**src/rtl/camera_config.sv**
```systemverilog
// ---------------------------------------------------------------------------
// camera_config
//   Walks a constant table of camera register writes and hands each write, one
//   at a time, to a downstream I2C master using a valid/ready handshake. Two
//   table codes are special: 16'hFFF0 pauses for DELAY_CYCLES clocks (used
//   after the soft reset) and 16'hFFFF ends the sequence. No new word is issued
//   until the I2C master has gone busy and come back idle after the previous
//   word.
//
// Ports
//   clk_i         in   1   clock, all state changes on the rising edge
//   reset_i       in   1   asynchronous active-high reset
//   start_i       in   1   one-cycle request to run the sequence (honoured in
//                          IDLE/DONE only)
//   write_data_o  out  16  {register_address, register_data} for the I2C master
//   valid_o       out  1   write_data_o holds a word not yet accepted
//   ready_i       in   1   I2C master idle / able to accept a word
//   busy_o        out  1   sequence in progress
//   done_o        out  1   sequence finished; held until next start or reset
// ---------------------------------------------------------------------------
module camera_config #(
    parameter int ROM_DEPTH    = 32,
    parameter int DELAY_CYCLES = 100_000
) (
    input  logic        clk_i,
    input  logic        reset_i,
    input  logic        start_i,
    output logic [15:0] write_data_o,
    output logic        valid_o,
    input  logic        ready_i,
    output logic        busy_o,
    output logic        done_o
);

    localparam int IDX_W = $clog2(ROM_DEPTH);
    localparam int CNT_W = $clog2(DELAY_CYCLES + 1);

    localparam logic [IDX_W-1:0] LAST_IDX   = IDX_W'(ROM_DEPTH - 1);
    // DELAY is left on the cycle the counter reads zero, so loading N-1 gives
    // exactly N cycles spent in DELAY.
    localparam logic [CNT_W-1:0] DLY_LOAD   = CNT_W'(DELAY_CYCLES - 1);
    localparam logic [15:0]      DELAY_MARK = 16'hFFF0;
    localparam logic [15:0]      END_MARK   = 16'hFFFF;

    typedef enum logic [2:0] {
        IDLE,
        FETCH,
        DECODE,
        SEND,
        WAIT_BUSY,
        WAIT_IDLE,
        DELAY,
        DONE
    } state_t;

    state_t             r_state;
    state_t             w_next_state;
    logic [IDX_W-1:0]   r_index;
    logic [CNT_W-1:0]   r_delay_cnt;
    logic [15:0]        r_wdata;
    logic [15:0]        r_rom_data;
    // Set when the last table slot has been sent without an end marker; the
    // sequence then finishes once the I2C master returns idle.
    logic               r_at_end;
    logic               w_last;

    // Register-write table (OV7670-style bring-up). Slots past the listed
    // entries read as the end marker.
    function automatic logic [15:0] rom_entry(input logic [IDX_W-1:0] addr);
        logic [15:0] v;
        case (int'(addr))
            0:       v = 16'h1280;   // COM7: soft reset
            1:       v = 16'hFFF0;   // settle after reset
            2:       v = 16'h1204;   // COM7: RGB output
            3:       v = 16'h1100;   // CLKRC: internal clock
            4:       v = 16'h0C00;   // COM3
            5:       v = 16'h3E00;   // COM14
            6:       v = 16'h8C00;   // RGB444 off
            7:       v = 16'h0400;   // COM1
            8:       v = 16'h40D0;   // COM15: RGB565 full range
            9:       v = 16'h3A04;   // TSLB
            10:      v = 16'h1418;   // COM9: AGC ceiling
            11:      v = 16'h4FB3;   // MTX1
            12:      v = 16'h50B3;   // MTX2
            13:      v = 16'h5100;   // MTX3
            14:      v = 16'h523D;   // MTX4
            15:      v = 16'h53A7;   // MTX5
            16:      v = 16'h54E4;   // MTX6
            17:      v = 16'h589E;   // MTXS
            18:      v = 16'h3DC0;   // COM13: gamma, UV sat
            default: v = 16'hFFFF;   // end of table
        endcase
        return v;
    endfunction

    assign w_last = (r_index == LAST_IDX);

    // State register
    always_ff @(posedge clk_i or posedge reset_i) begin
        if (reset_i) begin
            r_state <= IDLE;
        end else begin
            r_state <= w_next_state;
        end
    end

    // Next-state logic
    always_comb begin
        w_next_state = r_state;
        case (r_state)
            IDLE, DONE: begin
                if (start_i) w_next_state = FETCH;
            end
            FETCH: begin
                w_next_state = DECODE;
            end
            DECODE: begin
                if (r_rom_data == END_MARK)        w_next_state = DONE;
                else if (r_rom_data == DELAY_MARK) w_next_state = DELAY;
                else                               w_next_state = SEND;
            end
            SEND: begin
                if (ready_i) w_next_state = WAIT_BUSY;
            end
            WAIT_BUSY: begin
                if (!ready_i) w_next_state = WAIT_IDLE;
            end
            WAIT_IDLE: begin
                if (ready_i) w_next_state = r_at_end ? DONE : FETCH;
            end
            DELAY: begin
                if (r_delay_cnt == '0) w_next_state = w_last ? DONE : FETCH;
            end
            default: begin
                w_next_state = IDLE;
            end
        endcase
    end

    // Table read: one-cycle registered lookup issued in FETCH, used in DECODE.
    always_ff @(posedge clk_i) begin
        if (r_state == FETCH) begin
            r_rom_data <= rom_entry(r_index);
        end
    end

    // Index, delay counter and output word
    always_ff @(posedge clk_i or posedge reset_i) begin
        if (reset_i) begin
            r_index     <= '0;
            r_delay_cnt <= '0;
            r_wdata     <= 16'h0000;
            r_at_end    <= 1'b0;
        end else begin
            case (r_state)
                IDLE, DONE: begin
                    if (start_i) begin
                        r_index  <= '0;
                        r_at_end <= 1'b0;
                    end
                end
                DECODE: begin
                    if (r_rom_data == DELAY_MARK) begin
                        r_delay_cnt <= DLY_LOAD;
                    end else if (r_rom_data != END_MARK) begin
                        r_wdata <= r_rom_data;
                    end
                end
                SEND: begin
                    // Transfer edge: never wrap the index past the last slot.
                    if (ready_i) begin
                        if (w_last) r_at_end <= 1'b1;
                        else        r_index  <= r_index + 1'b1;
                    end
                end
                DELAY: begin
                    if (r_delay_cnt == '0) begin
                        if (!w_last) r_index <= r_index + 1'b1;
                    end else begin
                        r_delay_cnt <= r_delay_cnt - 1'b1;
                    end
                end
                default: begin
                end
            endcase
        end
    end

    // Status outputs decode straight from the state so reset clears them
    // without waiting for a clock.
    assign write_data_o = r_wdata;
    assign valid_o      = (r_state == SEND);
    assign busy_o       = (r_state != IDLE) && (r_state != DONE);
    assign done_o       = (r_state == DONE);

endmodule

```
**config.mk**
```make
export PLATFORM = ihp-sg13g2
export DESIGN_NAME = camera_config
export DESIGN_NICKNAME = d
export VERILOG_FILES = /design/src/rtl/camera_config.sv
export SDC_FILE = /design/constraint.sdc
export NUM_CORES = 1
export LEC_CHECK = 0
export BUFFER_PORTS_ARGS = -buffer_cell sg13g2_buf_1
export CAP_MARGIN = 20
export CORE_UTILIZATION = 28
export CTS_BUF_LIST = sg13g2_buf_4 sg13g2_buf_8
export DETAILED_ROUTE_END_ITERATION = 12
export PLACE_DENSITY = 0.42
export SLEW_MARGIN = 5
export SYNTH_ARGS = -nofsm -noshare
export SYNTH_HDL_FRONTEND = slang
export SYNTH_SLANG_ARGS = --single-unit
export TNS_END_PERCENT = 20
```
**constraint.sdc**
```tcl
create_clock -name clk_i -period 1.25 [get_ports clk_i]
set_input_delay 0.1875 -clock clk_i [delete_from_list [all_inputs] [get_ports clk_i]]
set_output_delay 0.1875 -clock clk_i [all_outputs]
set_load 0.01 [all_outputs]
```
**ihp-sg13g2_excerpts/config.mk**
```make
# From ihp-sg13g2/config.mk (excerpt)
# A value set with ?= is a default, which the design's own settings replace.
export DONT_USE_CELLS += \
sg13g2_lgcp_1 \
sg13g2_sighold \
sg13g2_slgcp_1 \
sg13g2_dfrbp_2
export MIN_ROUTING_LAYER    ?= Metal2
export MAX_ROUTING_LAYER    ?= Metal5
```
**ihp-sg13g2_excerpts/tech.lef**
```lef
# From ihp-sg13g2/lef/sg13g2_tech.lef (excerpt)
LAYER Metal2
  TYPE ROUTING ;
  DIRECTION VERTICAL ;
  PITCH 0.48 ;
  WIDTH 0.20 ;
END Metal2
LAYER Metal3
  TYPE ROUTING ;
  DIRECTION HORIZONTAL ;
  PITCH 0.42 ;
  WIDTH 0.20 ;
END Metal3
LAYER Metal4
  TYPE ROUTING ;
  DIRECTION VERTICAL ;
  PITCH 0.48 ;
  WIDTH 0.20 ;
END Metal4
LAYER Metal5
  TYPE ROUTING ;
  DIRECTION HORIZONTAL ;
  PITCH 0.42 ;
  WIDTH 0.20 ;
END Metal5
# From ihp-sg13g2/lef/sg13g2_stdcell.lef (excerpt)
SITE CoreSite
  CLASS CORE ;
  SIZE 0.48 BY 3.78 ;
END CoreSite
```
**ihp-sg13g2_excerpts/setRC.tcl**
```tcl
# From ihp-sg13g2/setRC.tcl (excerpt)
# Resistance in kohm and capacitance in pF, per um of wire. Final timing uses extracted values instead.
set_layer_rc -layer Metal2 -resistance 2.53519E-03 -capacitance 1.69121E-04
set_layer_rc -layer Metal3 -resistance 1.54329E-03 -capacitance 1.82832E-04
set_layer_rc -layer Metal4 -resistance 6.31424E-04 -capacitance 1.66454E-04
set_layer_rc -layer Metal5 -resistance 6.84051E-04 -capacitance 8.57431E-05
set_wire_rc -signal -resistance 2.07259E-03 -capacitance 1.73072E-04
set_wire_rc -clock -resistance 2.48603E-03 -capacitance 1.44812E-04
```
**ihp-sg13g2_excerpts/cells.lib**
```liberty
/* Excerpt of the cell library that the flow read, with its values unchanged. It holds, for a
   selection of cell families, the type with the most total area after synthesis of the first run.
   Some cells of the worst setup path after layout of the first run are included. Some of that
   path's arcs have their delay table, in full. The other tables are samples, cut to their first
   index points. Other cells, attributes and tables are omitted. */
/* ihp-sg13g2/lib/sg13g2_stdcell_typ_1p20V_25C.lib */
library (sg13g2_stdcell_typ_1p20V_25C) {
  delay_model : table_lookup;
  capacitive_load_unit (1,pf);
  leakage_power_unit : "1pW";
  time_unit : "1ns";
  voltage_unit : "1V";
  nom_temperature : 25;
  nom_voltage : 1.2;
  operating_conditions (sg13g2_stdcell_typ_1p20V_25C) {
    process : 1;
    temperature : 25;
    voltage : 1.2;
  }
  lu_table_template (TIMING_DELAY_7x7ds1) {
    variable_1 : input_net_transition;
    variable_2 : total_output_net_capacitance;
  }
  power_lut_template (passive_POWER_7x1ds1) {
    variable_1 : input_transition_time;
  }
  cell (sg13g2_a21oi_1) {
    area : 9.072;
    cell_leakage_power : 114.477;
    pin (Y) {
      direction : "output";
      function : "!((A1*A2)+B1)";
    }
    pin (A1) {
      direction : "input";
      capacitance : 0.00301392;
    }
    pin (A2) {
      direction : "input";
      capacitance : 0.00304949;
    }
    pin (B1) {
      direction : "input";
      capacitance : 0.00287829;
    }
  }
  cell (sg13g2_dfrbpq_1) {
    area : 48.9888;
    cell_leakage_power : 510.516;
    pin (Q) {
      direction : "output";
      function : "IQ";
      timing () {
        related_pin : "CLK";
        timing_sense : non_unate;
        timing_type : rising_edge;
        cell_rise (TIMING_DELAY_7x7ds1) {
          index_1 ("0.0186, 0.0966, 0.174, 0.3294, 0.6408, 1.263, 2.5074");
          index_2 ("0.001, 0.0234, 0.039, 0.0648, 0.108, 0.18, 0.3");
          values ( \
            "0.156312, 0.221556, 0.264872, 0.336742, 0.456284, 0.655461, 0.98727", \
            "0.193883, 0.259702, 0.303134, 0.374646, 0.494267, 0.693571, 1.02603", \
            "0.219552, 0.28525, 0.328671, 0.400172, 0.519756, 0.718981, 1.05283", \
            "0.258003, 0.323679, 0.367198, 0.438686, 0.558207, 0.75734, 1.0894", \
            "0.313349, 0.378983, 0.422406, 0.494019, 0.613563, 0.812697, 1.14462", \
            "0.389671, 0.455303, 0.498808, 0.570266, 0.689911, 0.889149, 1.22102", \
            "0.492522, 0.55849, 0.601935, 0.673454, 0.793027, 0.992345, 1.32417" \
          );
        }
      }
    }
    pin (CLK) {
      direction : "input";
      capacitance : 0.00276968;
      internal_power () {
        rise_power (passive_POWER_7x1ds1) {
          index_1 ("0.0186, 0.0966");
          values ( \
            "0.0110468, 0.0106605" \
          );
        }
      }
    }
    pin (D) {
      direction : "input";
      capacitance : 0.00141962;
    }
    pin (RESET_B) {
      direction : "input";
      capacitance : 0.00508666;
    }
    ff (IQ,IQN) {
      clear : "RESET_B'";
      clocked_on : "CLK";
      next_state : "D";
    }
  }
  cell (sg13g2_mux2_1) {
    area : 18.144;
    cell_leakage_power : 246.339;
    pin (X) {
      direction : "output";
      function : "(!S*A0)+(S*A1)";
    }
    pin (A0) {
      direction : "input";
      capacitance : 0.00278055;
    }
    pin (A1) {
      direction : "input";
      capacitance : 0.00288461;
    }
    pin (S) {
      direction : "input";
      capacitance : 0.00505031;
    }
  }
  cell (sg13g2_o21ai_1) {
    area : 9.072;
    cell_leakage_power : 126.64;
    pin (Y) {
      direction : "output";
      function : "!((A1+A2)*B1)";
      timing () {
        related_pin : "A2";
        timing_sense : negative_unate;
        timing_type : combinational;
        cell_rise (TIMING_DELAY_7x7ds1) {
          index_1 ("0.0186, 0.0966, 0.174, 0.3294, 0.6408, 1.263, 2.5074");
          index_2 ("0.001, 0.0234, 0.039, 0.0648, 0.108, 0.18, 0.3");
          values ( \
            "0.0584838, 0.216364, 0.323736, 0.501108, 0.797254, 1.29094, 2.11355", \
            "0.0878974, 0.251992, 0.359716, 0.537206, 0.834034, 1.32767, 2.1505", \
            "0.108542, 0.286795, 0.394957, 0.572486, 0.869307, 1.3633, 2.186", \
            "0.138326, 0.351492, 0.466028, 0.646014, 0.942668, 1.43697, 2.25916", \
            "0.182284, 0.454787, 0.590403, 0.787454, 1.09313, 1.58775, 2.4096", \
            "0.246029, 0.602823, 0.773941, 1.01491, 1.36082, 1.8818, 2.7062", \
            "0.341258, 0.812032, 1.03885, 1.34698, 1.78162, 2.39048, 3.28783" \
          );
        }
      }
    }
    pin (A1) {
      direction : "input";
      capacitance : 0.00337155;
    }
    pin (A2) {
      direction : "input";
      capacitance : 0.0033406;
    }
    pin (B1) {
      direction : "input";
      capacitance : 0.00320963;
    }
  }
  cell (sg13g2_or3_1) {
    area : 12.7008;
    pin (X) {
      direction : "output";
      function : "(A+B+C)";
      timing () {
        related_pin : "C";
        timing_sense : positive_unate;
        timing_type : combinational;
        cell_fall (TIMING_DELAY_7x7ds1) {
          index_1 ("0.0186, 0.0966, 0.174, 0.3294, 0.6408, 1.263, 2.5074");
          index_2 ("0.001, 0.0234, 0.039, 0.0648, 0.108, 0.18, 0.3");
          values ( \
            "0.11264, 0.18736, 0.225768, 0.284654, 0.381402, 0.541525, 0.807811", \
            "0.141305, 0.216676, 0.254781, 0.314059, 0.410709, 0.570823, 0.837259", \
            "0.164365, 0.241043, 0.27962, 0.339115, 0.436031, 0.596188, 0.862563", \
            "0.199386, 0.278259, 0.316905, 0.37684, 0.474305, 0.634851, 0.901166", \
            "0.247848, 0.333104, 0.372336, 0.432446, 0.529649, 0.690653, 0.957826", \
            "0.310212, 0.407046, 0.448191, 0.509213, 0.606431, 0.766258, 1.0334", \
            "0.393843, 0.510343, 0.555991, 0.619816, 0.718433, 0.879112, 1.14576" \
          );
        }
      }
    }
    pin (A) {
      direction : "input";
      capacitance : 0.00259423;
    }
    pin (B) {
      direction : "input";
      capacitance : 0.00252763;
    }
    pin (C) {
      direction : "input";
      capacitance : 0.00240308;
    }
  }
}
```
; ---- The excerpt's cells in the synthesized netlist of the first run
[synth_cells_by_type]
columns = cell_type, count, total_area_um2
row1 = dfrbpq_1, 58, 2841.4
row2 = o21ai_1, 49, 444.5
row3 = mux2_1, 23, 417.3
row4 = a21oi_1, 26, 235.9
row5 = or3_1, 1, 12.7
row6 = other types (26), 226, 2100.7
row7 = total, 383, 6052.5

; ---- Cell delays on the worst setup path of the routed design of the first run
; Extracted parasitics: loads include the wires, and delays are computed at the effective capacitance, not at the whole load.
[layout_launch]
kind = register -> register
launch_clock_arrival_ns = 0.2257
[layout_arcs]
columns = cell_type, arc, edge_in_out, wire_delay_in_ns, input_slew_ns, output_load_pF, cell_delay_ns, t_out_ns
row1 = dfrbpq_1, CLK->Q, rise->rise, 0.0000, 0.0280, 0.0075, 0.1798, 0.4056
row2 = nand4_1, D->Y, rise->fall, 0.0001, 0.0407, 0.0100, 0.1622, 0.5679
row3 = or3_1, C->X, fall->fall, 0.0002, 0.1424, 0.0151, 0.2026, 0.7707
row4 = or4_1, D->X, fall->fall, 0.0004, 0.0720, 0.0045, 0.1720, 0.9431
row5 = buf_4, A->X, fall->fall, 0.0000, 0.0458, 0.0361, 0.0996, 1.0427
row6 = buf_1, A->X, fall->fall, 0.0004, 0.0415, 0.0037, 0.0691, 1.1122
row7 = mux2_1, A1->X, fall->fall, 0.0000, 0.0224, 0.0038, 0.1080, 1.2202
row8 = o21ai_1, A2->Y, fall->rise, 0.0000, 0.0381, 0.0016, 0.0701, 1.2904
[layout_capture]
t_arrival_ns = 1.2904
t_required_ns = 1.3461
path_slack_ns = 0.0558

==> out/qor_table.md, run 1 <==
| Step | Quantity | Reported |
| --- | --- | --- |
| run status | Outcome | complete, but fails checks |
| run status | Failing checks | max-fanout violations |
| finish | Fraction of final layout cells sized beyond drive strength 1 | 0.121 |
| placement | Placed wire-length estimate after detailed placement | 9590 um |
| placement | Number of buffers inserted by port buffering | 22 |
| drt | Number of detailed-routing iterations run before antenna repair | 4 |
| setup path | Data required time of the critical path | 1.35 ns |
| timing | Highest attainable clock frequency | 837 MHz |
| die | Horizontal die dimension | 182 um |
| die | Number of placement rows | 38 |
| clock network | Clock tree root buffer cell | buf_8 |
| power and ir drop | Cell Pwr Density | 536 nW/um^2 |
| die | Starting density of the core | 0.288 |
| grt | Antenna violations before repair | 0 |
| yosys | Share of the yosys chip area belonging to registers | 0.469 |
| finish | Count of nets after finishing | 519 |
| drt | Routed wire length per instance | 24.2 um |
| timing | Final hold slack | 0.270 ns |
| yosys | Flop and latch count out of synthesis | 58 |
| clock network | Clock tree from TritonCTS | built |
| power and ir drop | Largest vdd supply drop | 8.25 mV |
| clock network | Max Root-Sink Buffers | 2 |
| power and ir drop | Power, Total | 4.02 mW |
| die | Area of the die | 33100 sq um |
| clock network | Worst-Skew Late Latency | 0.23 ns |
| yosys | Primary flip-flop cell chosen by synthesis mapping | dfrbpq_1 |
| timing | Setup repair after global routing missed its margin | true |
| setup path | CP endpoint kind | register |
| setup path | Kind of critical path | register to register |
| timing | Number of endpoints with negative hold slack in the final report | 0 |
| job | Number of violations of the max-capacitance limit | 0 |
| drt | Post-DR vias/cell | 5.94 |
| placement | Routability cong. | 0.459 |
| timing | Final worst path period need | 1.19 ns |
| timing | Clock tree skew after final layout | 0.00622 ns |
| finish | Area growth from synthesis to layout | 23.9% |
| yosys | Post-Syn Instances | 383 |
| timing | Slew at the pin closest to its max-slew limit | 0.295 ns |
| drt | Drt first-iter violations | 147 |
| clock network | CTS H-tree lvls | 4 |
| die | IO Count | 23 |
| drt | Total Wirelength | 12500 um |
| grt | GRT Overall Usage | 0.0536 |
| grt | Vias in the first global route | 3218 |
| power and ir drop | Leakage power | 882 nW |
| die | Vertical die dimension | 182 um |
| grt | Overflow after GRT | 0 |
| setup path | Largest stage delay on the critical path | 0.20 ns |
| timing | Final-report max-slew violation count | 0 |
| setup path | Worst-path cell with the longest stage delay | or3_1 |
| clock network | Clock Sinks | 58 |
| yosys | Number of library cell types mapped by synthesis | 31 |
| drt | Remaining DRCs | 0 |
| clock network | Clock transition time at the flip-flop clock pins of the worst setup and hold paths | 0.03 ns |
| min path | Worst Hold Class | input port to register |
| setup path | Critical-path cell list | nand4_1, or3_1, or4_1, buf_4, buf_1, mux2_1, o21ai_1 |
| grt | Global-route wire length before repair | 20300 um |
| yosys | Netlist area before placement | 6050 sq um |
| placement | Pre-CTS setup slack | -0.0811 ns |
| setup path | Setup crit start kind | register |
| drt | Routed via count | 3085 |
| timing | Total of endpoints with negative setup slack in the final report | 0 |
| die | Number of well-tap cells placed | 0 |
| timing | Share of the clock period used by the worst path | 0.955 |
| clock network | CTS Hold Buffers Added | 0 |
| grt | Largest net degree at the start of global routing | 17 |
| yosys | Mean post-synth cell area | 15.8 sq um |
| finish | Number of diodes added for antenna fixing | 0 |
| yosys | Synth warn | 1 |
| setup path | Highest fanout seen on the critical path | 7 |
| setup path | Buffers & Inverters on Critical Path | 2 |
| timing | Pins over their fanout limit | 1 |
| drt | Count of nets left with antenna violations after detail routing | 0 |
| clock network | CTS buffer count | 17 |
| timing | Worst slew margin relative to its limit | 0.882 |
| timing | Final Worst Setup Slack | 0.0558 ns |
| setup path | Endpoint arrival time on the critical path | 1.29 ns |
| setup path | Gate family responsible for the most delay along the worst path | simple AND/OR/NAND/NOR gates |
| die | Core Area | 21000 sq um |
cells by family (layout without fill, tap and decap cells):
kind of cell / after synthesis / in the layout / synth area share
AO/OA/AOI/OAI: 107 / 107 / 0.181
other: 1 / 16 / 0.00120
flip-flops: 58 / 58 / 0.469
multiplexers: 23 / 23 / 0.0689
AND/OR/NAND/NOR: 140 / 140 / 0.216
buffers and inverters: 51 / 172 / 0.0570
XOR/XNOR: 3 / 3 / 0.00719
layer usage:
layer | wire length, um | GRT usage | share of wire
Metal2 | 6540 | 0.128 | 0.52
Metal5 | 0 | 0 | 0
Metal4 | 130 | 0 | 0.010
Metal3 | 5870 | 0.0904 | 0.47
cells in the final DEF, fill, tap and decap left out, types with 9 or more instances in the layout:
master     n
a21o_1    10
a21oi_1   26
a221oi_1  13
a22oi_1    9
and2_1    10
buf_1     95
buf_2     20
buf_8     24
dfrbpq_1  55
inv_1     28
mux2_1    23
nand2_1   24
nand2b_1   9
nand3_1   13
nand4_1    9
nor2_1    28
nor3_1    11
o21ai_1   49
tiehi     16
flip-flops by register name (all words and copies together), names as in the netlist:
| signal | flops |
|---|---|
| r_delay_cnt | 17 |
| write_data_o | 16 |
| r_at_end | 1 |
| r_rom_data | 16 |
| r_index | 5 |
| r_state | 3 |
synthesized netlist by cell type, drive strengths merged (2+ instances only):
| library cell | instances | share of area |
|---|---|---|
| a21o | 10 | 0.021 |
| nor4 | 9 | 0.023 |
| or4 | 2 | 0.0048 |
| nand3 | 13 | 0.019 |
| o21ai | 49 | 0.073 |
| nand3b | 3 | 0.0063 |
| nand4 | 9 | 0.016 |
| a221oi | 13 | 0.031 |
| nor2 | 30 | 0.036 |
| nor2b | 5 | 0.0075 |
| a22oi | 9 | 0.016 |
| buf | 28 | 0.036 |
| or2 | 6 | 0.0090 |
| xor2 | 2 | 0.0048 |
| and3 | 5 | 0.010 |
| inv | 23 | 0.021 |
| dfrbpq | 58 | 0.47 |
| nor3 | 12 | 0.019 |
| a21oi | 26 | 0.039 |
| mux2 | 23 | 0.069 |
| and2 | 11 | 0.016 |
| nand2 | 24 | 0.029 |
| nand2b | 9 | 0.013 |
tightest hold or removal path: stages:
cell and delay (ns):
buf_1 0.06, buf_1 0.10, a21oi_1 0.08, nor2_1 0.04
metrics by stage:
stage               TNS [ns]  area, sq um  instances  utilization
floorplan                  0         6160        398            -
global placement      -0.511         6970        491        0.331
detailed placement    -0.380         6970        491        0.331
CTS                  -0.0226         7460        516        0.355
global route           -1.11         7500        519        0.357
finish                     0         7500        519        0.357
where the power goes:
part / switching [mW] / total (mW) / internal (mW)
registers: 0 / 2.41 / 2.41
logic: 0.0293 / 0.0367 / 0.00738
clock network: 0.574 / 1.58 / 1.00
total: 0.603 / 4.02 / 3.41
worst paths after layout:
kind,from,endpoint,slack (ns),cells after the start
worst max-delay path,r_rom_data[6],r_delay_cnt[1],0.06,7
worst min-delay path,ready_i,r_at_end,0.27,4
worst max register to register,r_rom_data[6],r_delay_cnt[1],0.06,7
worst min register to register,write_data_o[15],write_data_o[15],0.31,1
max in group asynchronous,reset_i,r_at_end,0.60,4
min in group asynchronous,reset_i,write_data_o[10],0.32,3
cell type report:
class	count	area (sq um)
inverters	23	127
flip-flops and latches	58	2850
tie cells	16	116
clock inverters	6	32.7
fillers	1386	13500
multi-input cells	273	2880
clock buffers	17	401
repair buffers	126	1090
timing repair:
action,4_1_cts,5_1_grt
pin swaps,7,10
setup endpoints to repair,19,43
gates resized for setup,6,10
setup buffers,2,3
No activity file was read; power rests on OpenSTA's default activity.
==> inputs of run 2 (changes only) <==
--- a/config.mk
+++ b/config.mk
@@ -7,10 +7,12 @@
 export LEC_CHECK = 0
 export BUFFER_PORTS_ARGS = -buffer_cell sg13g2_buf_1
 export CAP_MARGIN = 20
-export CORE_UTILIZATION = 28
+export CORE_UTILIZATION = 56
 export CTS_BUF_LIST = sg13g2_buf_4 sg13g2_buf_8
 export DETAILED_ROUTE_END_ITERATION = 12
-export PLACE_DENSITY = 0.42
+export GPL_TIMING_DRIVEN = 0
+export MAX_ROUTING_LAYER = Metal4
+export PLACE_DENSITY = 0.77
 export SLEW_MARGIN = 5
 export SYNTH_ARGS = -nofsm -noshare
 export SYNTH_HDL_FRONTEND = slang
==> run 2 against run 1 <==
The flow finishes with violations (max-fanout violations, negative setup slack); sequential cell count stayed put; global-route usage is 7.5 points higher; worst setup slack worse by 0.081 ns; critical endpoint is now r_index[4]; worst hold slack worse by 0.16 ns; final cell count stayed put; non-clock buffer count stayed put; clock power hardly changed; critical path type unchanged; first-iteration DRC count grew to 2.8 times the previous value.
==> out/qor_table.md, run 2 (synthesis results as in run 1) <==
| Step | Quantity | Reported | Change |
| --- | --- | --- | --- |
| setup path | Reg-to-reg setup timing slack | -0.03 ns | -0.08 ns |
| grt | GRT Overall Usage | 0.128 | +0.0747 |
| finish | Most common library cell in the layout ignoring fill and taps | buf_1 |  |
| clock network | Max Root-Sink Buffers | 2 | unchanged |
| drt | Total Wirelength | 13000 um | +3.8% |
| setup path | Kind of critical path | register to register |  |
| timing | Final Worst Setup Slack | -0.0250 ns | -0.0808 ns |
| finish | Area growth from synthesis to layout | 25.5% |  |
| timing | Setup repair after global routing missed its margin | true |  |
| clock network | Clock Sinks | 58 | unchanged |
| drt | Detail Route Metal3 WL | 5050 um | -14% |
| drt | Post-DR vias/cell | 6.56 | +10% |
| grt | Vias in the first global route | 3299 | +2.5% |
| clock network | CTS Hold Buffers Added | 0 | unchanged |
| grt | Global-route wire length before repair | 20500 um | +1.0% |
| setup path | CP endpoint kind | register |  |
| setup path | Setup crit start kind | register |  |
| power and ir drop | Net load switching power | 0.600 mW | -0.53% |
| timing | Total of endpoints with negative setup slack in the final report | 10 | +10 |
| timing | Final-report max-slew violation count | 0 | unchanged |
| grt | Overflow after GRT | 0 | unchanged |
| power and ir drop | Combinational cell fraction of total power | 0.009 | about the same |
| clock network | Worst-Skew Late Latency | 0.33 ns | +0.10 ns |
| die | Number of well-tap cells placed | 0 | unchanged |
| clock network | CTS buffer count | 17 | unchanged |
| timing | Pins over their fanout limit | 1 | unchanged |
| finish | Final-layout fill cell count | 446 | -68% |
| die | Number of placement rows | 27 | -29% |
| drt | Routed wire length per instance | 25.1 um | +3.8% |
| setup path | Endpoint arrival time on the critical path | 1.47 ns | +0.18 ns |
| die | Core Area | 10600 sq um | -50% |
| setup path | Count of cells along the worst register-to-register path | 8 | +1 |
| finish | Number of diodes added for antenna fixing | 0 | unchanged |
| timing | Share of the clock period used by the worst path | 1.02 | +0.0646 |
| grt | Antenna violations before repair | 0 | unchanged |
| drt | Metal4 routed wirelength | 1240 um | +850% |
| drt | Number of detailed-routing iterations run before antenna repair | 5 | +1 |
| timing | Clock tree skew after final layout | 0.00563 ns | -0.000592 ns |
| setup path | Highest fanout seen on the critical path | 4 | -3 |
| finish | Count of nets after finishing | 519 | unchanged |
| die | Vertical die dimension | 139 um | -24% |
| power and ir drop | Sequential Power Share | 0.604 | +0.005 |
| finish | Sequential standard cell area | 2870 sq um | +0.89% |
| finish | Leading cell types in the layout, fill and taps excluded | 86 x buf_1, 49 x o21ai_1, 41 x dfrbpq_1 |  |
| placement | Routability cong. | 0.545 | +19% |
| run status | Outcome | complete, but fails checks |  |
| drt | Metal2 Routed Length | 6720 um | +2.8% |
| power and ir drop | Cell Pwr Density | 525 nW/um^2 | -2.0% |
| setup path | Data required time of the critical path | 1.44 ns | +0.09 ns |
| clock network | Clock transition time at the flip-flop clock pins of the worst setup and hold paths | 0.03 ns | about the same |
| setup path | Largest stage delay on the critical path | 0.19 ns | about the same |
| clock network | Clock tree from TritonCTS | built |  |
| power and ir drop | Switching fraction of total power | 0.150 | +0.000267 |
| min path | Startpoint of the tightest hold check path | ready_i |  |
| die | Area of the die | 19300 sq um | -42% |
| clock network | Clock tree root buffer cell | buf_4 |  |
| setup path | Startpoint of the most critical register-to-register path | r_delay_cnt[3] |  |
| setup path | Worst-path cell with the longest stage delay | dfrbpq_2 |  |
| drt | Routed via count | 3403 | +10% |
| min path | Destination of the worst hold path | r_at_end |  |
| drt | Drt first-iter violations | 406 | +180% |
| setup path | Critical-path cell list | nor4_2, nand3_1, buf_2, o21ai_1, buf_2, nand3b_1, buf_4, o21ai_1 |  |
| timing | Highest attainable clock frequency | 784 MHz | -6.3% |
| power and ir drop | Part of the total power dissipated in the clock network | 0.387 | -0.005 |
| timing | Final worst path period need | 1.28 ns | +0.0808 ns |
| timing | Worst slew margin relative to its limit | 0.880 | -0.00198 |
| power and ir drop | Power, Total | 3.99 mW | -0.70% |
| timing | Final hold slack | 0.112 ns | -0.158 ns |
| finish | Fraction of final layout cells sized beyond drive strength 1 | 0.183 | +0.0617 |
| min path | Worst Hold Class | input port to register |  |
| power and ir drop | Leakage power | 246 nW | -72% |
| placement | Number of buffers inserted by port buffering | 22 | unchanged |
| drt | Count of nets left with antenna violations after detail routing | 0 | unchanged |
| finish | Register with the most flip-flops | r_delay_cnt |  |
| setup path | Critical register-to-register path endpoint | r_index[4] |  |
| power and ir drop | Internal power | 3.39 mW | -0.72% |
| timing | Number of endpoints with negative hold slack in the final report | 0 | unchanged |
| finish | Max FFs per register | 17 | unchanged |
| min path | Hold path depth | 3 | -1 |
| power and ir drop | Largest vdd supply drop | 9.96 mV | +21% |
| die | IO Count | 23 | unchanged |
| die | Horizontal die dimension | 139 um | -24% |
| job | Number of violations of the max-capacitance limit | 0 | unchanged |
| placement | Placed wire-length estimate after detailed placement | 8940 um | -6.8% |
| run status | Failing checks | max-fanout violations, negative setup slack |  |
| clock network | CTS H-tree lvls | 4 | unchanged |
| grt | Largest net degree at the start of global routing | 17 | unchanged |
| drt | Remaining DRCs | 0 | unchanged |
| timing | Slew at the pin closest to its max-slew limit | 0.300 ns | +0.00497 ns |
| die | Starting density of the core | 0.572 | +0.284 |
| finish | Area used by multi-input combinational logic | 2930 sq um | +1.8% |
run 2: changes by cell type in the layout (fill, tap and decap cells not counted), moves of 3 or more:
| cell | change |
|---|---|
| dfrbpq_1 | -14 |
| dfrbpq_2 | +14 |
| buf_8 | -3 |
| buf_2 | +9 |
| buf_1 | -9 |
run 2: metal layers:
metal | vias to the layer above | part of all wire | GRT usage
Metal1 | 1664 | - | -
Metal2 | 1511 | 0.52 | 0.252
Metal3 | 228 | 0.39 | 0.127
Metal4 | 0 | 0.095 | 0.00627
Metal5 | - | 0 | -
run 2: worst max path at each step:
stage,start,endpoint
floorplan,r_delay_cnt[0],r_delay_cnt[9]
global placement,reset_i,write_data_o[5]
detailed placement,r_state[1],write_data_o[2]
CTS,r_rom_data[8],r_delay_cnt[9]
global route,r_rom_data[7],r_delay_cnt[9]
finish,r_delay_cnt[3],r_index[4]
run 2: stage by stage:
| step | cell area (sq um) | worst slack [ns] | cells | TNS (ns) | utilization |
|---|---|---|---|---|---|
| after global routing | 7600 | -0.107 | 519 | -1.88 | 0.718 |
| after detailed placement | 6550 | -0.671 | 451 | -12.85 | 0.619 |
| after global placement | 6320 | -0.238 | 420 | -13.83 | 0.597 |
| after CTS | 7370 | -0.0263 | 503 | -0.0633 | 0.696 |
| final | 7600 | -0.0250 | 519 | -0.129 | 0.718 |
| after floorplan | 6160 | 0.00703 | 398 | 0 | - |
run 2: power by group through the flow:
stage	clock, mW	sequential [mW]	combinational, mW
2_1_floorplan	0	2.43	0.0186
3_3_place_gp	0	2.43	0.0277
3_5_place_dp	0	2.43	0.0360
4_1_cts	1.56	2.40	0.0361
5_1_grt	1.64	2.41	0.0416
6_report	1.55	2.41	0.0362
run 2: timing repair:
item                                    4_1_cts  5_1_grt
pin swaps                                    15       23
gates resized for setup                      46       32
setup buffers                                31       19
endpoints found under the setup margin       52       51
run 2: final cells by class:
cell class,count,area share
clock inverter,6,0.00430
buffer,24,0.0275
clock buffer,17,0.0516
tie,16,0.0153
timing repair buffer,102,0.120
multi-input combinational,273,0.386
inverter,23,0.0170
sequential,58,0.378
run 2: worst max-delay path: cells and delay by family (launching register included):
| kind | cells | cell delay (ns) |
|---|---|---|
| flip-flops | 1 | 0.19 |
| AO/OA/AOI/OAI | 2 | 0.21 |
| AND/OR/NAND/NOR | 3 | 0.38 |
| buffers and inverters | 3 | 0.35 |
==> inputs of run 3 (changes only) <==
--- a/config.mk
+++ b/config.mk
@@ -5,14 +5,14 @@
 export SDC_FILE = /design/constraint.sdc
 export NUM_CORES = 1
 export LEC_CHECK = 0
+export ABC_AREA = 1
 export BUFFER_PORTS_ARGS = -buffer_cell sg13g2_buf_1
-export CAP_MARGIN = 20
-export CORE_UTILIZATION = 56
+export CORE_UTILIZATION = 55
 export CTS_BUF_LIST = sg13g2_buf_4 sg13g2_buf_8
 export DETAILED_ROUTE_END_ITERATION = 12
 export GPL_TIMING_DRIVEN = 0
 export MAX_ROUTING_LAYER = Metal4
-export PLACE_DENSITY = 0.77
+export PLACE_DENSITY = 0.76
 export SLEW_MARGIN = 5
 export SYNTH_ARGS = -nofsm -noshare
 export SYNTH_HDL_FRONTEND = slang
==> run 3 against run 2 <==
The flow still finishes with violations (max-fanout violations, negative setup slack); clock skew hardly changed; worst setup slack got worse by 0.54 ns; register-to-register slack worse by 0.54 ns; area after synthesis down 4.9%; die area down 2.4%; synthesized cell count is 8.1% higher; non-clock buffer count shrank 22; total power grew 93%; worst hold slack improved by 0.050 ns; critical endpoint is now r_delay_cnt[13]; largest cell class is now flip-flops and latches; highest routed layer unchanged.
==> out/qor_table.md, run 3 <==
| Step | Quantity | Reported | Change |
| --- | --- | --- | --- |
| yosys | Flop and latch count out of synthesis | 58 | unchanged |
| clock network | Clock tree root buffer cell | buf_4 |  |
| min path | Worst Hold Class | input port to register |  |
| drt | Routed via count | 3185 | -6.4% |
| drt | Metal4 routed wirelength | 989 um | -20% |
| clock network | CTS H-tree lvls | 4 | unchanged |
| drt | Metal2 Routed Length | 5930 um | -12% |
| grt | Vias in the first global route | 3208 | -2.8% |
| clock network | Clock transition time at the flip-flop clock pins of the worst setup and hold paths | 0.03 ns | about the same |
| finish | Number of diodes added for antenna fixing | 0 | unchanged |
| drt | Count of nets left with antenna violations after detail routing | 0 | unchanged |
| drt | Number of detailed-routing iterations run before antenna repair | 5 | unchanged |
| clock network | Worst-Skew Late Latency | 0.33 ns | about the same |
| placement | Routability cong. | 0.590 | +8.3% |
| setup path | Setup crit start kind | register |  |
| die | Number of well-tap cells placed | 0 | unchanged |
| yosys | Largest family of logic cells by synthesized area | simple AND/OR/NAND/NOR gates |  |
| job | Number of violations of the max-capacitance limit | 0 | unchanged |
| placement | Pre-CTS setup slack | -0.984 ns | -0.313 ns |
| grt | Antenna violations before repair | 0 | unchanged |
| clock network | CTS buffer count | 17 | unchanged |
| power and ir drop | Cell Pwr Density | 1060 nW/um^2 | +100% |
| finish | Final-layout fill cell count | 447 | +0.22% |
| yosys | Compound-cell area share of the yosys netlist | 0.120 | -0.0607 |
| yosys | Post-Syn Instances | 414 | +8.1% |
| yosys | Netlist area before placement | 5760 sq um | -4.9% |
| clock network | Max Root-Sink Buffers | 2 | unchanged |
| power and ir drop | Sequential Power Share | 0.487 | -0.117 |
| die | IO Count | 23 | unchanged |
| drt | Routed wire length per instance | 21.2 um | -15% |
| drt | Total Wirelength | 11700 um | -10% |
| clock network | CTS Hold Buffers Added | 0 | unchanged |
| clock network | Clock tree from TritonCTS | built |  |
| power and ir drop | Switching fraction of total power | 0.290 | +0.139 |
| timing | Setup repair after global routing missed its margin | true |  |
| timing | Worst slew margin relative to its limit | 0.892 | +0.0117 |
| drt | Post-DR vias/cell | 5.79 | -12% |
| yosys | Library cell with the highest instance count after synthesis | nand2_1 |  |
| setup path | Endpoint arrival time on the critical path | 2.03 ns | +0.56 ns |
| yosys | Number of library cell types mapped by synthesis | 25 | -19% |
| setup path | Highest fanout seen on the critical path | 4 | unchanged |
| power and ir drop | Leakage power | 220 nW | -10% |
| finish | Register with the most flip-flops | r_delay_cnt |  |
| yosys | Share of the synthesized area in the top cell type | 0.494 | +0.0241 |
| power and ir drop | Largest vdd supply drop | 17.2 mV | +73% |
| timing | Final worst path period need | 1.81 ns | +0.535 ns |
| yosys | Mean post-synth cell area | 13.9 sq um | -12% |
| yosys | Largest area contributor in the netlist | dfrbpq_1 |  |
| drt | Detail Route Metal3 WL | 4740 um | -6.2% |
| drt | DR top layer | Metal4 |  |
| die | Number of placement rows | 26 | -3.7% |
| grt | Overflow after GRT | 0 | unchanged |
| run status | Failing checks | max-fanout violations, negative setup slack |  |
| timing | Clock tree skew after final layout | 0.00552 ns | -0.000111 ns |
| grt | GRT Overall Usage | 0.123 | -0.00481 |
| run status | Outcome | complete, but fails checks |  |
| yosys | Share of the yosys chip area belonging to registers | 0.494 | +0.0241 |
| placement | Placed wire-length estimate after detailed placement | 7910 um | -11% |
| finish | Area growth from synthesis to layout | 26.5% |  |
| yosys | Cell types with the largest area share after synthesis | dfrbpq_1 49%, nand2_1 12%, nand3_1 7.1%, inv_1 5.6%, o21ai_1 4.3% |  |
| power and ir drop | Net load switching power | 2.23 mW | +270% |
| timing | Final Worst Setup Slack | -0.560 ns | -0.535 ns |
| power and ir drop | Part of the total power dissipated in the clock network | 0.206 | -0.181 |
| setup path | Kind of critical path | register to register |  |
| power and ir drop | Combinational cell fraction of total power | 0.306 | +0.297 |
| die | Horizontal die dimension | 137 um | -1.2% |
| yosys | Primary flip-flop cell chosen by synthesis mapping | dfrbpq_1 |  |
| yosys | XOR/XNOR Fraction of Synth Area | 0.00252 | -0.00467 |
| timing | Pins over their fanout limit | 1 | unchanged |
| die | Starting density of the core | 0.576 | +0.00364 |
| setup path | Data required time of the critical path | 1.47 ns | +0.03 ns |
| timing | Final-report max-slew violation count | 0 | unchanged |
| finish | Leading cell types in the layout, fill and taps excluded | 79 x buf_1, 77 x nand2_1, 72 x inv_1 |  |
| yosys | Synth warn | 1 | unchanged |
| finish | Max FFs per register | 17 | unchanged |
| finish | Count of nets after finishing | 541 | +4.2% |
| finish | Most common library cell in the layout ignoring fill and taps | buf_1 |  |
| timing | Total of endpoints with negative setup slack in the final report | 33 | +23 |
| grt | Largest net degree at the start of global routing | 17 | unchanged |
| setup path | CP endpoint kind | register |  |
| die | Area of the die | 18900 sq um | -2.4% |
| finish | Fraction of final layout cells sized beyond drive strength 1 | 0.160 | -0.0230 |
| die | Vertical die dimension | 137 um | -1.2% |
| yosys | Leading post-synthesis cells by instance count | 93 x nand2_1, 59 x inv_1, 58 x dfrbpq_1 |  |
| die | Core Area | 10000 sq um | -5.5% |
| timing | Slew at the pin closest to its max-slew limit | 0.271 ns | -0.0293 ns |
| timing | Final hold slack | 0.161 ns | +0.0497 ns |
| grt | Global-route wire length before repair | 19200 um | -6.2% |
| yosys | Post-synthesis simple-gate area fraction | 0.299 | +0.0836 |
| drt | Remaining DRCs | 0 | unchanged |
| timing | Share of the clock period used by the worst path | 1.45 | +0.428 |
| timing | Highest attainable clock frequency | 552 MHz | -30% |
| drt | Drt first-iter violations | 282 | -31% |
| clock network | Clock Sinks | 58 | unchanged |
| placement | Number of buffers inserted by port buffering | 22 | unchanged |
| power and ir drop | Internal power | 5.47 mW | +61% |
| timing | Number of endpoints with negative hold slack in the final report | 0 | unchanged |
| yosys | Mux cell area share after synthesis | 0 | -0.0689 |
==> run 3: changes by cell type after synthesis, moves of 13 or more <==
cell,before,now
mux2_1,23,0
nand2_1,24,93
a221oi_1,13,0
inv_1,22,59
nand2_2,0,13
o21ai_1,49,27
nand3_1,13,45
==> run 3: path summary, 6_finish.rpt <==
path	endpoint	cells after the start	slack, ns	from
worst max-delay path	r_delay_cnt[13]	19	-0.56	r_delay_cnt[3]
worst min-delay path	r_at_end	4	0.16	start_i
worst max register to register	r_delay_cnt[13]	19	-0.56	r_delay_cnt[3]
worst min register to register	write_data_o[11]	2	0.28	write_data_o[11]
max in group asynchronous	write_data_o[3]	4	0.64	reset_i
min in group asynchronous	r_state[2]	3	0.25	reset_i
==> run 3: logic make-up after synthesis <==
| group | count (synthesis) |
|---|---|
| and+or+nand+nor | 208 |
| buffers and inverters | 74 |
| AOI/OAI and AO/OA | 72 |
| DFF | 58 |
| xor gates and xnor gates | 1 |
| other | 1 |
==> run 3: timing repair <==
item | in CTS | in global routing
gates cloned | 0 | 0
setup endpoints to repair | 47 | 59
setup buffers | 53 | 6
resized for setup | 35 | 28
pin swaps | 17 | 8
==> run 3: final cells by class <==
cell class                      count  area [sq um]  area share
Multi-Input combinational cell    281          2520       0.346
Sequential cell                    58          2850       0.391
Inverter                           59           325      0.0446
Tie cell                           16           116      0.0159
Timing Repair Buffer               89           818       0.112
Clock buffer                       17           392      0.0538
Buffer                             15           180      0.0247
Clock inverter                     15          81.6      0.0112
==> run 3: through the flow <==
step / cells / setup TNS, ns / instance area, sq um / utilization / power [mW]
final: 550 / -13.04 / 7280 / 0.728 / 7.71
after global routing: 550 / -19.13 / 7280 / 0.728 / 8.17
after CTS: 546 / -12.83 / 7140 / 0.714 / 7.58
after detailed placement: 473 / -23.56 / 6190 / 0.619 / 5.67
after global placement: 451 / -27.52 / 6030 / 0.603 / 5.54
after floorplan: 429 / -10.52 / 5870 / - / 5.05
==> run 3: worst max-delay path, stage by stage (launching register included) <==
cell and delay (ns):
dfrbpq_2 0.19, inv_1 0.05, nand4_1 0.19, nor3_2 0.13
nand3_1 0.14, nor3_2 0.11, nand3_1 0.10, buf_4 0.11
buf_1 0.07, buf_1 0.07, buf_1 0.06, buf_1 0.07
buf_1 0.06, buf_1 0.06, buf_1 0.06, buf_1 0.07
nand2_2 0.03, a21oi_2 0.06, nand2_2 0.04, nand2_2 0.03
==> run 3: routing by layer <==
layer	GRT usage	vias up
Metal5	-	-
Metal4	0.0110	0
Metal3	0.125	151
Metal2	0.234	1389
Metal1	-	1645
==> run 3: power groups by stage <==
stage                     sequential [mW]  combinational, mW  clock [mW]
after CTS                            3.74               2.22        1.62
after detailed placement             3.77               1.90           0
after floorplan                      3.77               1.28           0
final                                3.76               2.36        1.59
after global placement               3.75               1.78           0
after global routing                 3.81               2.65        1.71
